File: src/rtl/spi_flash_arbiter.sv
// spi_flash_arbiter: shares the configuration SPI flash between the
// bootloader SPI master (requester 0) and the user SPI master (requester 1).
// The granted requester's CS/SCK/MOSI are muxed onto the flash pins, a
// minimum CS-high gap separates owners, and boot_pending freezes new grants.
// Optional ownership watchdog: define ARBITER_TIMEOUT_EN.
module spi_flash_arbiter #(
  parameter int unsigned CS_GAP_CYCLES  = 4,
  parameter int unsigned ROUND_ROBIN    = 0,
  parameter int unsigned TIMEOUT_CYCLES = 24'hFFFFFF
) (
  input  logic       clk_usb,
  input  logic       reset,
  input  logic [1:0] req,
  output logic [1:0] gnt,
  input  logic [1:0] spi_cs_i,
  input  logic [1:0] spi_sck_i,
  input  logic [1:0] spi_mosi_i,
  output logic       spi_miso_o,
  input  logic       boot_pending,
  output logic       flash_csn,
  output logic       flash_sck,
  output logic       flash_mosi,
  input  logic       flash_miso,
  output logic       busy,
  output logic       abort
);

  typedef enum logic [1:0] {IDLE, OWN0, OWN1, GAP} state_t;

  localparam logic [7:0] GAP_LOAD = 8'(CS_GAP_CYCLES - 1);

  state_t     state, state_nx;
  logic [7:0] gap_cnt, gap_cnt_nx;
  logic       rr_ptr, rr_ptr_nx;
  logic [1:0] gnt_nx;
  logic       abort_nx;
  logic       owning;
  logic       own_idx;
  logic       winner;
  logic [1:0] req_eff;
  logic       timeout_hit;

  assign owning = (state == OWN0) || (state == OWN1);
  assign own_idx = (state == OWN1);

`ifdef ARBITER_TIMEOUT_EN
  localparam logic [23:0] TIMEOUT_LAST = 24'(TIMEOUT_CYCLES - 1);

  logic [23:0] to_cnt;
  logic [1:0]  cs_q, sck_q;
  logic [1:0]  blocked;
  logic        activity;

  assign activity = (spi_cs_i[own_idx] != cs_q[own_idx]) ||
                    (spi_sck_i[own_idx] != sck_q[own_idx]);
  // The revoke fires on the last static cycle, so a silent owner holds the
  // bus for exactly TIMEOUT_CYCLES cycles.
  assign timeout_hit = owning && !activity && (to_cnt == TIMEOUT_LAST);
  assign req_eff = req & ~blocked;

  // Watchdog counter, previous-cycle pin history and revoked-requester lockout.
  always_ff @(posedge clk_usb) begin
    if (reset) begin
      to_cnt  <= '0;
      cs_q    <= '1;
      sck_q   <= '0;
      blocked <= '0;
    end else begin
      cs_q  <= spi_cs_i;
      sck_q <= spi_sck_i;
      if (!owning || activity || timeout_hit) to_cnt <= '0;
      else                                    to_cnt <= to_cnt + 24'd1;
      for (int unsigned i = 0; i < 2; i++) begin
        if (!req[i]) blocked[i] <= 1'b0;
      end
      if (timeout_hit && req[own_idx]) blocked[own_idx] <= 1'b1;
    end
  end
`else
  logic unused_timeout_cfg;
  assign unused_timeout_cfg = ^24'(TIMEOUT_CYCLES);
  assign timeout_hit = 1'b0;
  assign req_eff = req;
`endif

  // State, grant, gap counter, round-robin pointer and abort registers.
  always_ff @(posedge clk_usb) begin
    if (reset) begin
      state   <= IDLE;
      gnt     <= '0;
      gap_cnt <= '0;
      rr_ptr  <= 1'b0;
      abort   <= 1'b0;
    end else begin
      state   <= state_nx;
      gnt     <= gnt_nx;
      gap_cnt <= gap_cnt_nx;
      rr_ptr  <= rr_ptr_nx;
      abort   <= abort_nx;
    end
  end

  // Next-state logic: arbitration in IDLE, release detection in OWNx, gap countdown.
  always_comb begin
    state_nx   = state;
    gnt_nx     = '0;
    gap_cnt_nx = gap_cnt;
    rr_ptr_nx  = rr_ptr;
    abort_nx   = 1'b0;
    winner     = 1'b0;
    case (state)
      IDLE: begin
        if (!boot_pending && (req_eff != 2'b00)) begin
          if (req_eff == 2'b11) winner = (ROUND_ROBIN != 0) ? rr_ptr : 1'b0;
          else                  winner = req_eff[1];
          state_nx = winner ? OWN1 : OWN0;
          gnt_nx   = winner ? 2'b10 : 2'b01;
          if (ROUND_ROBIN != 0) rr_ptr_nx = ~winner;
        end
      end
      OWN0, OWN1: begin
        if (!req[own_idx] || timeout_hit) begin
          state_nx   = GAP;
          gap_cnt_nx = GAP_LOAD;
          abort_nx   = !spi_cs_i[own_idx];
        end else begin
          gnt_nx = own_idx ? 2'b10 : 2'b01;
        end
      end
      GAP: begin
        if (gap_cnt == 8'd0) state_nx = IDLE;
        else                 gap_cnt_nx = gap_cnt - 8'd1;
      end
      default: state_nx = IDLE;
    endcase
  end

  // Flash pin mux from the registered owner; idle levels otherwise.
  always_comb begin
    flash_csn  = 1'b1;
    flash_sck  = 1'b0;
    flash_mosi = 1'b0;
    if (owning) begin
      flash_csn  = spi_cs_i[own_idx];
      flash_sck  = spi_sck_i[own_idx];
      flash_mosi = spi_mosi_i[own_idx];
    end
  end

  assign busy       = (state != IDLE);
  assign spi_miso_o = flash_miso;

endmodule

File: config.mk
export PLATFORM = ihp-sg13g2
export DESIGN_NAME = spi_flash_arbiter
export DESIGN_NICKNAME = d
export VERILOG_FILES = /design/src/rtl/spi_flash_arbiter.sv
export SDC_FILE = /design/constraint.sdc
export NUM_CORES = 1
export LEC_CHECK = 0
export BUFFER_PORTS_ARGS = -buffer_cell sg13g2_buf_2
export CORE_AREA = 17 17 80 83
export CTS_CLUSTER_SIZE = 6
export DETAILED_ROUTE_END_ITERATION = 8
export DIE_AREA = 0 0 97 100
export HOLD_SLACK_MARGIN = 0.15
export SYNTH_ARGS = -nofsm -noshare
export SYNTH_HDL_FRONTEND = slang
export SYNTH_SLANG_ARGS = --single-unit
File: constraint.sdc
create_clock -name clk_usb -period 1.4 [get_ports clk_usb]
set_input_delay 0.07 -clock clk_usb [delete_from_list [all_inputs] [get_ports clk_usb]]
set_output_delay 0.07 -clock clk_usb [all_outputs]
set_load 0.02 [all_outputs]
==> results.py, run 1 <==
metrics = {
    "status": {
        "status": "complete, no violations",
    },
    "logic_synthesis": {
        "synth_area_sq_um": 1350,
        "ys_seq_area_share_pct": 47.1,
        "synth_seq_cells": 13,
        "synth.area.top_cells": "dfrbpq_1 (47%), a21oi_1 (8.1%), o21ai_1 (5.4%)",
        "synth_cells": 94,
        "synth_top_area_share_pct": 47.1,
        "synth.largest_area_cell": "dfrbpq_1",
        "synth.yosys.warnings": 1,
        "avgSynthCellArea_sq_um": 14.4,
        "synth_cell_types": 22,
    },
    "clocking": {
        "cts_inserted_buffers": 3,
        "htreeDepth": 1,
        "root_buffer": "buf_2",
        "cts_tree": "done",
        "cts.reportedPaths.clkPinSlew_ns": 0.08,
        "clock_path_buffers": 2,
        "clock-sinks": 13,
        "worstSkewPairLatency_ns": 0.18,
    },
    "global_route": {
        "grt_pass1_vias": 758,
        "grt_start_max_net_pins": 9,
        "grt_pass1_wl_microns": 4260,
        "grt-ovfl-total": 0,
        "grt_usage_pct": 4.06,
        "antenna_found_initial": 0,
    },
    "final_layout": {
        "multi_input_area_sq_um": 611,
        "syn2layout_area_growth_pct": 30.7,
        "seq_area_sq_um": 637,
        "drive_above_1_share_pct": 18.4,
        "final_cell_mix": "buf_2 (20), inv_1 (14), dfrbpq_1 (13), tiehi (13), a21oi_1 (12)",
        "fill_cells": 247,
        "fin_nets": 149,
        "layout_commonest_cell": "buf_2",
        "diodes": 0,
    },
    "die": {
        "tap_cells": 0,
        "die_y_microns": 100,
        "start_util_pct": 35.8,
        "row_count": 16,
        "pin_count": 20,
        "die_area_sq_um": 9700,
        "core_area_sq_um": 3770,
        "fp.dieW_microns": 97,
    },
    "power_and_ir_drop": {
        "p_int_w": 0.000622,
        "swShare_pct": 20.0,
        "pwr-share-seq_pct": 67.3,
        "leakage_nw": 130,
        "peakVddDrop_v": 0.00141,
        "clockPowerShare_pct": 15.7,
        "comb_power_share_pct": 16.9,
        "cellPowerDensity_nw_per_um2": 440,
        "power_switching_w": 0.000156,
    },
    "timing": {
        "max_freq_mhz": 790,
        "hold_viol": 0,
        "postLayoutSetupSlackWorst_ns": 0.134,
        "period_minus_slack_ns": 1.27,
        "setup-tns-final_ns": 0,
        "drv_fanout": 0,
        "maxSlewViolCount": 0,
        "slew_headroom_pct": 89.3,
        "skew_ns": 0.00714,
        "setup_viol": 0,
        "grt_setup_unrepaired": "no",
        "whs_ns": 0.310,
        "worst-slew-pin-transition_ns": 0.268,
        "period_share_pct": 90.4,
    },
    "setup_path": {
        "path_class": "reg2reg",
        "required_ns": 1.45,
        "worst-r2r-setup-slack_ns": 0.13,
        "regToRegStartpoint": "state[0]",
        "critPathLaunchType": "flop",
        "critical_path.max_fanout": 6,
        "rr_endpoint": "abort",
        "critPathArrivalTime_ns": 1.32,
        "crit_path_start": "state[0]",
        "cp-endpoint": "abort",
        "r2r_cells": 5,
        "crit_path_end_kind": "flop",
    },
    "route": {
        "wl_per_cell_microns": 18.9,
        "top_layer": "Metal4",
        "vias": 741,
        "ant_nets": 0,
        "firstDrtPassIters": 4,
        "wl_metal2_microns": 1520,
        "drc": 0,
        "dr_wl_metal3_microns": 989,
        "wl_metal4_microns": 68,
        "drt_iter0_markers": 48,
        "drt-total-wl_microns": 2580,
        "avgViaCountPerCell": 5.45,
    },
    "place": {
        "place_ws_ns": 0.459,
        "hpwl_microns": 2010,
        "port-buffer-count": 17,
        "routabilityCongestion": 0.442,
    },
    "flow_run": {
        "max-cap-violations": 0,
    },
    "hold_path": {
        "hold_path.class": "reg2reg",
    },
}
-- what timing repair did --
item,CTS,global route
gates resized for setup,0,2
hold endpoints to repair,10,0
setup buffers,0,0
endpoints found under the setup margin,0,1
hold buffers,8,0
-- cell families (layout without fill, tap and decap cells) --
family	Yosys count	in the layout	share of synthesized area, %
AOI/OAI and AO/OA	27	27	20.0
buffers and inverters	17	47	7.65
DFF	13	13	47.1
other	1	13	0.537
and+or+nand+nor	36	36	24.7
-- metal layers --
| metal | GRT usage [%] | vias up |
|---|---|---|
| Metal5 | 0 | - |
| Metal4 | 0 | 0 |
| Metal3 | 5.39 | 18 |
| Metal1 | - | 403 |
| Metal2 | 11.8 | 320 |
-- registers in the layout, summed over array words and instances, names as in the netlist --
register,cells
gap_cnt,8
gnt,2
state,2
abort,1
-- through the flow --
stage               cells  cell area [sq um]  utilization (%)  power [W]
floorplan             106               1440                -   0.000607
global route          136               1770             46.8   0.000813
global placement      124               1600             42.3   0.000643
detailed placement    124               1600             42.3   0.000645
finish                136               1770             46.8   0.000778
CTS                   136               1760             46.6   0.000781
-- worst max-delay path, cell delays in order (launching register included) --
cell	delay [ns]
dfrbpq_1	0.24
buf_1	0.16
nor2b_2	0.16
a22oi_1	0.09
dlygate4sd3_1	0.40
nor3_1	0.09
-- power by group through the flow --
| stage | registers (W) | logic (W) | clock network [W] |
|---|---|---|---|
| CTS | 0.000523 | 0.000129 | 0.000130 |
| global route | 0.000523 | 0.000145 | 0.000144 |
| finish | 0.000524 | 0.000132 | 0.000122 |
| detailed placement | 0.000535 | 0.000110 | 0 |
| floorplan | 0.000535 | 0.0000720 | 0 |
| global placement | 0.000534 | 0.000109 | 0 |
-- final cells by class --
class	count	area share, %
Multi-Input combinational cell	63	34.6
Clock inverter	1	0.308
Sequential cell	13	36.0
Tie cell	13	5.34
Timing Repair Buffer	30	18.2
Inverter	13	4.00
Clock buffer	3	1.54
-- Yosys cell counts (all sizes together) --
cell / instances
dfrbpq: 13
inv: 13
a21oi: 12
nor2: 8
o21ai: 8
nand2: 5
nand4: 5
buf: 4
nor2b: 4
nor3: 4
a221oi: 3
a22oi: 3
and2: 3
nand2b: 2
nand3: 2
or2: 2
a21o: 1
nor4: 1
tiehi: 1
-- worst min-delay path by stage --
stage | from | endpoint | slack [ns] | cells past startpoint
after floorplan | req[0] | gnt[0] | 0.17 | 2
after global placement | flash_miso | spi_miso_o | 0.14 | 0
after detailed placement | flash_miso | spi_miso_o | 0.14 | 0
after CTS | gap_cnt[7] | gap_cnt[7] | 0.32 | 2
after global routing | gap_cnt[7] | gap_cnt[7] | 0.34 | 2
final | gap_cnt[7] | gap_cnt[7] | 0.31 | 2
Power figures use the tool's default switching activity.
==> inputs of run 2 (changes only) <==
--- a/config.mk
+++ b/config.mk
@@ -5,7 +5,7 @@
 export SDC_FILE = /design/constraint.sdc
 export NUM_CORES = 1
 export LEC_CHECK = 0
-export BUFFER_PORTS_ARGS = -buffer_cell sg13g2_buf_2
+export BUFFER_PORTS_ARGS = -buffer_cell sg13g2_buf_4
 export CORE_AREA = 17 17 80 83
 export CTS_CLUSTER_SIZE = 6
 export DETAILED_ROUTE_END_ITERATION = 8
==> constraint.sdc (replaced) <==
create_clock -name clk_usb -period 1.5 [get_ports clk_usb]
set_input_delay 0.075 -clock clk_usb [delete_from_list [all_inputs] [get_ports clk_usb]]
set_output_delay 0.075 -clock clk_usb [all_outputs]
set_load 0.02 [all_outputs]
==> run 2 against run 1 <==
Effect of this change:
- core utilization is 0.53 points higher
- non-clock buffer count down 4
- worst setup slack better by 0.31 ns
- flip-flop and latch count did not move
- largest cell class unchanged
==> results.py, run 2 (same netlist as run 1, synthesis figures left out) <==
metrics = {
    "final_layout": {
        "fin_util_pct": 47.4,
        "fill_cells": 243,
        "seq_area_sq_um": 637,
        "diodes": 0,
        "fin_nets": 145,
        "drive_above_1_share_pct": 17.4,
        "top_register": "gap_cnt",
        "largest_reg_flops": 8,
        "final_cell_mix": "buf_4 (17), inv_1 (14), dfrbpq_1 (13), tiehi (13), a21oi_1 (12)",
        "fin_area_sq_um": 1790,
        "largestRegisters": "gap_cnt (8), gnt (2), state (2)",
        "multi_input_area_sq_um": 604,
        "syn2layout_area_growth_pct": 32.2,
        "layout_commonest_cell": "buf_4",
    },
    "setup_path": {
        "critPathTopFamily": "buffers and inverters",
        "crit_path_end_kind": "primary output",
        "slowest_delay_ns": 0.22,
        "path_depth": 5,
        "critPathLaunchType": "flop",
        "r2r_cells": 5,
        "cp_slowest_cell": "dfrbpq_1",
        "critPathArrivalTime_ns": 0.98,
        "critical_path.max_fanout": 8,
        "path_cells": "buf_1 > nor2b_1 > a22oi_1 > inv_1 > buf_4",
        "crit_buf_inv": 3,
        "worst-r2r-setup-slack_ns": 0.45,
        "path_class": "reg2out",
        "required_ns": 1.42,
    },
    "global_route": {
        "use_metal2_pct": 11.8,
        "grt_pass1_wl_microns": 4200,
        "grt_use_metal3_pct": 5.36,
        "grt_pass1_vias": 690,
        "top_usage_layer": "Metal2",
        "grt_usage_pct": 4.05,
        "grt-ovfl-total": 0,
        "antenna_found_initial": 0,
        "metal4_usage_pct": 0,
        "grt_start_max_net_pins": 9,
    },
    "timing": {
        "setup-tns-final_ns": 0,
        "setup_viol": 0,
        "drv_fanout": 0,
        "slew_headroom_pct": 90.0,
        "max_freq_mhz": 946,
        "hold_viol": 0,
        "grt_setup_unrepaired": "no",
        "period_minus_slack_ns": 1.06,
        "maxSlewViolCount": 0,
        "skew_ns": 0.00284,
        "whs_ns": 0.150,
        "worst-slew-pin-transition_ns": 0.251,
        "period_share_pct": 70.4,
    },
    "clocking": {
        "clock_path_buffers": 2,
        "htreeDepth": 1,
        "cts_hold_buf": 4,
        "cts.reportedPaths.clkPinSlew_ns": 0.07,
        "cts_inserted_buffers": 3,
        "cts_setup_buffers": 0,
        "cts_resized": 0,
        "cts_tree": "done",
        "worstSkewPairLatency_ns": 0.17,
        "clock-sinks": 13,
        "root_buffer": "buf_2",
    },
    "place": {
        "routabilityCongestion": 0.442,
        "hpwl_microns": 2070,
        "postPlaceCellArea_sq_um": 1690,
        "port-buffer-count": 17,
    },
    "power_and_ir_drop": {
        "leakage_nw": 129,
        "cellPowerDensity_nw_per_um2": 406,
        "peakVddDrop_v": 0.00230,
    },
    "die": {
        "row_count": 16,
        "fp.dieW_microns": 97,
        "core_area_sq_um": 3770,
        "tap_cells": 0,
        "die_area_sq_um": 9700,
        "die_y_microns": 100,
        "pin_count": 20,
        "start_util_pct": 35.8,
    },
    "route": {
        "wl_metal2_microns": 1460,
        "wl_metal4_microns": 73,
        "wl_per_cell_microns": 18.8,
        "dr_wl_metal3_microns": 959,
        "vias": 715,
        "drt-total-wl_microns": 2490,
        "drt_iter0_markers": 47,
        "firstDrtPassIters": 4,
        "avgViaCountPerCell": 5.42,
        "ant_nets": 0,
        "drc": 0,
    },
    "flow_run": {
        "max-cap-violations": 0,
    },
    "status": {
        "status": "complete, no violations",
    },
    "hold_path": {
        "holdPathStages": 0,
        "hold_path.class": "in2out",
    },
}
[run 2: cell count changes in the layout (fill, tap and decap cells not counted)]
cell	delta
nor2b_2	-2
dlygate4sd3_1	-4
buf_4	+17
nor2b_1	+2
buf_2	-17
[run 2: final timing paths]
path                                   end  startpoint
worst max-delay path             flash_sck    state[0]
worst min-delay path            spi_miso_o  flash_miso
worst max register to register  gap_cnt[6]    state[1]
worst min register to register  gap_cnt[7]  gap_cnt[7]
[run 2: stage by stage]
step,cells,power (W),worst slack (ns)
after floorplan,106,0.000567,0.626
after global placement,124,0.000615,0.512
after detailed placement,124,0.000616,0.466
after CTS,132,0.000732,0.443
after global routing,132,0.000759,0.336
final,132,0.000725,0.443
[run 2: worst reg2reg max path, stage delays in order (launching register included)]
cell and delay (ns):
dfrbpq_1 0.22, buf_1 0.10, nand2b_2 0.14, a21oi_1 0.23, nor2_1 0.08, a221oi_1 0.14
[run 2: final cells by class]
type                       instances  share of cell area, %
clock inverter                     1                  0.305
multi-input combinational         63                   33.8
tie                               13                   5.28
inverter                          13                   3.96
timing repair buffer              26                   19.5
clock buffer                       3                   1.52
sequential                        13                   35.6
[run 2: report_power, final]
part	switching (W)	total, W	internal [W]
Sequential	0.00000633	0.000488	0.000482
Clock	0.0000706	0.000113	0.0000423
Combinational	0.0000651	0.000124	0.0000588
[run 2: layer usage]
metal	share of wire (%)	up-vias
Metal2	58	303
Metal4	2.9	0
Metal5	0	-
Metal1	-	395
Metal3	39	17
==> inputs of run 3 (changes only) <==
==> constraint.sdc (replaced) <==
create_clock -name clk_usb -period 1 [get_ports clk_usb]
set_input_delay 0.05 -clock clk_usb [delete_from_list [all_inputs] [get_ports clk_usb]]
set_output_delay 0.05 -clock clk_usb [all_outputs]
set_load 0.02 [all_outputs]
==> run 3 against run 2 <==
Effect of this change:
- clock-buffer cell count unchanged
- first-iteration DRC count shrank 4.3%
- largest power group unchanged
- via count increased by 4.5%
- flip-flop and latch count unchanged
==> results.py, run 3 (same netlist as run 1, synthesis figures left out) <==
metrics = {
    "die": {
        "row_count": 16,
        "core_area_sq_um": 3770,
        "tap_cells": 0,
        "die_area_sq_um": 9700,
        "fp.dieW_microns": 97,
        "die_y_microns": 100,
        "start_util_pct": 35.8,
        "pin_count": 20,
    },
    "setup_path": {
        "path_depth": 5,
        "critPathLaunchType": "flop",
        "critPathTopFamily": "buffers and inverters",
        "required_ns": 0.95,
        "critical_path.max_fanout": 8,
        "slowest_delay_ns": 0.21,
        "r2r_cells": 4,
        "crit_buf_inv": 3,
        "critPathArrivalTime_ns": 0.88,
        "worst-r2r-setup-slack_ns": 0.09,
        "cp_slowest_cell": "dfrbpq_1",
        "path_class": "reg2out",
        "crit_path_end_kind": "primary output",
        "path_cells": "buf_2 > nor2b_2 > a22oi_1 > inv_1 > buf_4",
    },
    "clocking": {
        "cts_tree": "done",
        "cts_inserted_buffers": 3,
        "htreeDepth": 1,
        "clock_path_buffers": 2,
        "worstSkewPairLatency_ns": 0.18,
        "clock-sinks": 13,
        "root_buffer": "buf_2",
        "cts.reportedPaths.clkPinSlew_ns": 0.08,
    },
    "route": {
        "ant_nets": 0,
        "firstDrtPassIters": 4,
        "avgViaCountPerCell": 5.34,
        "wl_per_cell_microns": 19.3,
        "drt_iter0_markers": 45,
        "vias": 747,
        "drt-total-wl_microns": 2700,
        "drc": 0,
    },
    "place": {
        "routabilityCongestion": 0.451,
        "port-buffer-count": 17,
        "hpwl_microns": 2090,
    },
    "flow_run": {
        "max-cap-violations": 0,
    },
    "timing": {
        "slew_headroom_pct": 93.5,
        "drv_fanout": 0,
        "max_freq_mhz": 1070,
        "whs_ns": 0.297,
        "skew_ns": 0.00909,
        "period_share_pct": 93.1,
        "setup_viol": 0,
        "setup-tns-final_ns": 0,
        "period_minus_slack_ns": 0.931,
        "maxSlewViolCount": 0,
        "worst-slew-pin-transition_ns": 0.163,
        "grt_setup_unrepaired": "no",
        "hold_viol": 0,
    },
    "final_layout": {
        "syn2layout_area_growth_pct": 41.2,
        "final_cell_mix": "buf_4 (17), inv_1 (14), tiehi (13)",
        "fin_nets": 153,
        "top_register": "gap_cnt",
        "drive_above_1_share_pct": 22.1,
        "layout_commonest_cell": "buf_4",
        "largestRegisters": "gap_cnt (8), gnt (2), state (2)",
        "largest_reg_flops": 8,
        "diodes": 0,
    },
    "power_and_ir_drop": {
        "peakVddDrop_v": 0.00760,
        "cellPowerDensity_nw_per_um2": 590,
        "leakage_nw": 127,
    },
    "global_route": {
        "grt-ovfl-total": 0,
        "grt_usage_pct": 4.39,
        "grt_pass1_wl_microns": 4590,
        "grt_start_max_net_pins": 9,
        "antenna_found_initial": 0,
        "grt_pass1_vias": 739,
    },
    "hold_path": {
        "holdPathStages": 2,
        "hold_path.class": "reg2reg",
    },
    "status": {
        "status": "complete, no violations",
    },
}
[run 3: final timing paths]
kind / start / endpoint
setup / recovery: state[0] / flash_mosi
hold / removal: gap_cnt[7] / gap_cnt[7]
setup reg to reg: state[1] / gap_cnt[4]
hold reg to reg: gap_cnt[7] / gap_cnt[7]
[run 3: power by group]
part	internal, W	total, W	switching, W
logic	0.000111	0.000219	0.000108
clock network	0.0000636	0.000175	0.000111
registers	0.000723	0.000733	0.00000999
[run 3: routing by layer]
metal / routed length, microns / track usage (%) / vias to the layer above
Metal5: 0 / 0 / -
Metal4: 68 / 0 / 0
Metal3: 979 / 5.28 / 11
Metal2: 1650 / 13.6 / 325
Metal1: - / - / 411
[run 3: stage by stage]
stage	power [W]	cell area (sq um)	setup WS [ns]	utilization, %	cells
floorplan	0.000850	1440	0.126	-	106
global placement	0.000925	1700	0.0890	45.1	126
detailed placement	0.000927	1700	0.0761	45.1	126
CTS	0.00112	1870	0.00806	49.5	138
global route	0.00117	1910	0.00140	50.6	140
finish	0.00113	1910	0.0686	50.6	140
[run 3: final cells by class]
class	instances	area, sq um
tie	13	94.3
clock inverter	1	5.44
clock buffer	3	27.2
multi-input combinational	63	619
sequential	13	639
timing repair buffer	34	454
inverter	13	70.8
fill	227	1870
[run 3: worst reg2reg max path, stage delays in order (launching register included)]
cell and delay (ns):
dfrbpq_2 0.23, and2_2 0.15, buf_1 0.14, nand4_1 0.16
a21oi_1 0.11
[run 3: repair_timing]
action                     in CTS  in global routing
setup buffers                   1                  2
hold buffers                    7                  0
hold endpoints to repair        6                  0
setup endpoints to repair       3                  9
cloned                          0                  0
gates resized for setup         3                  6
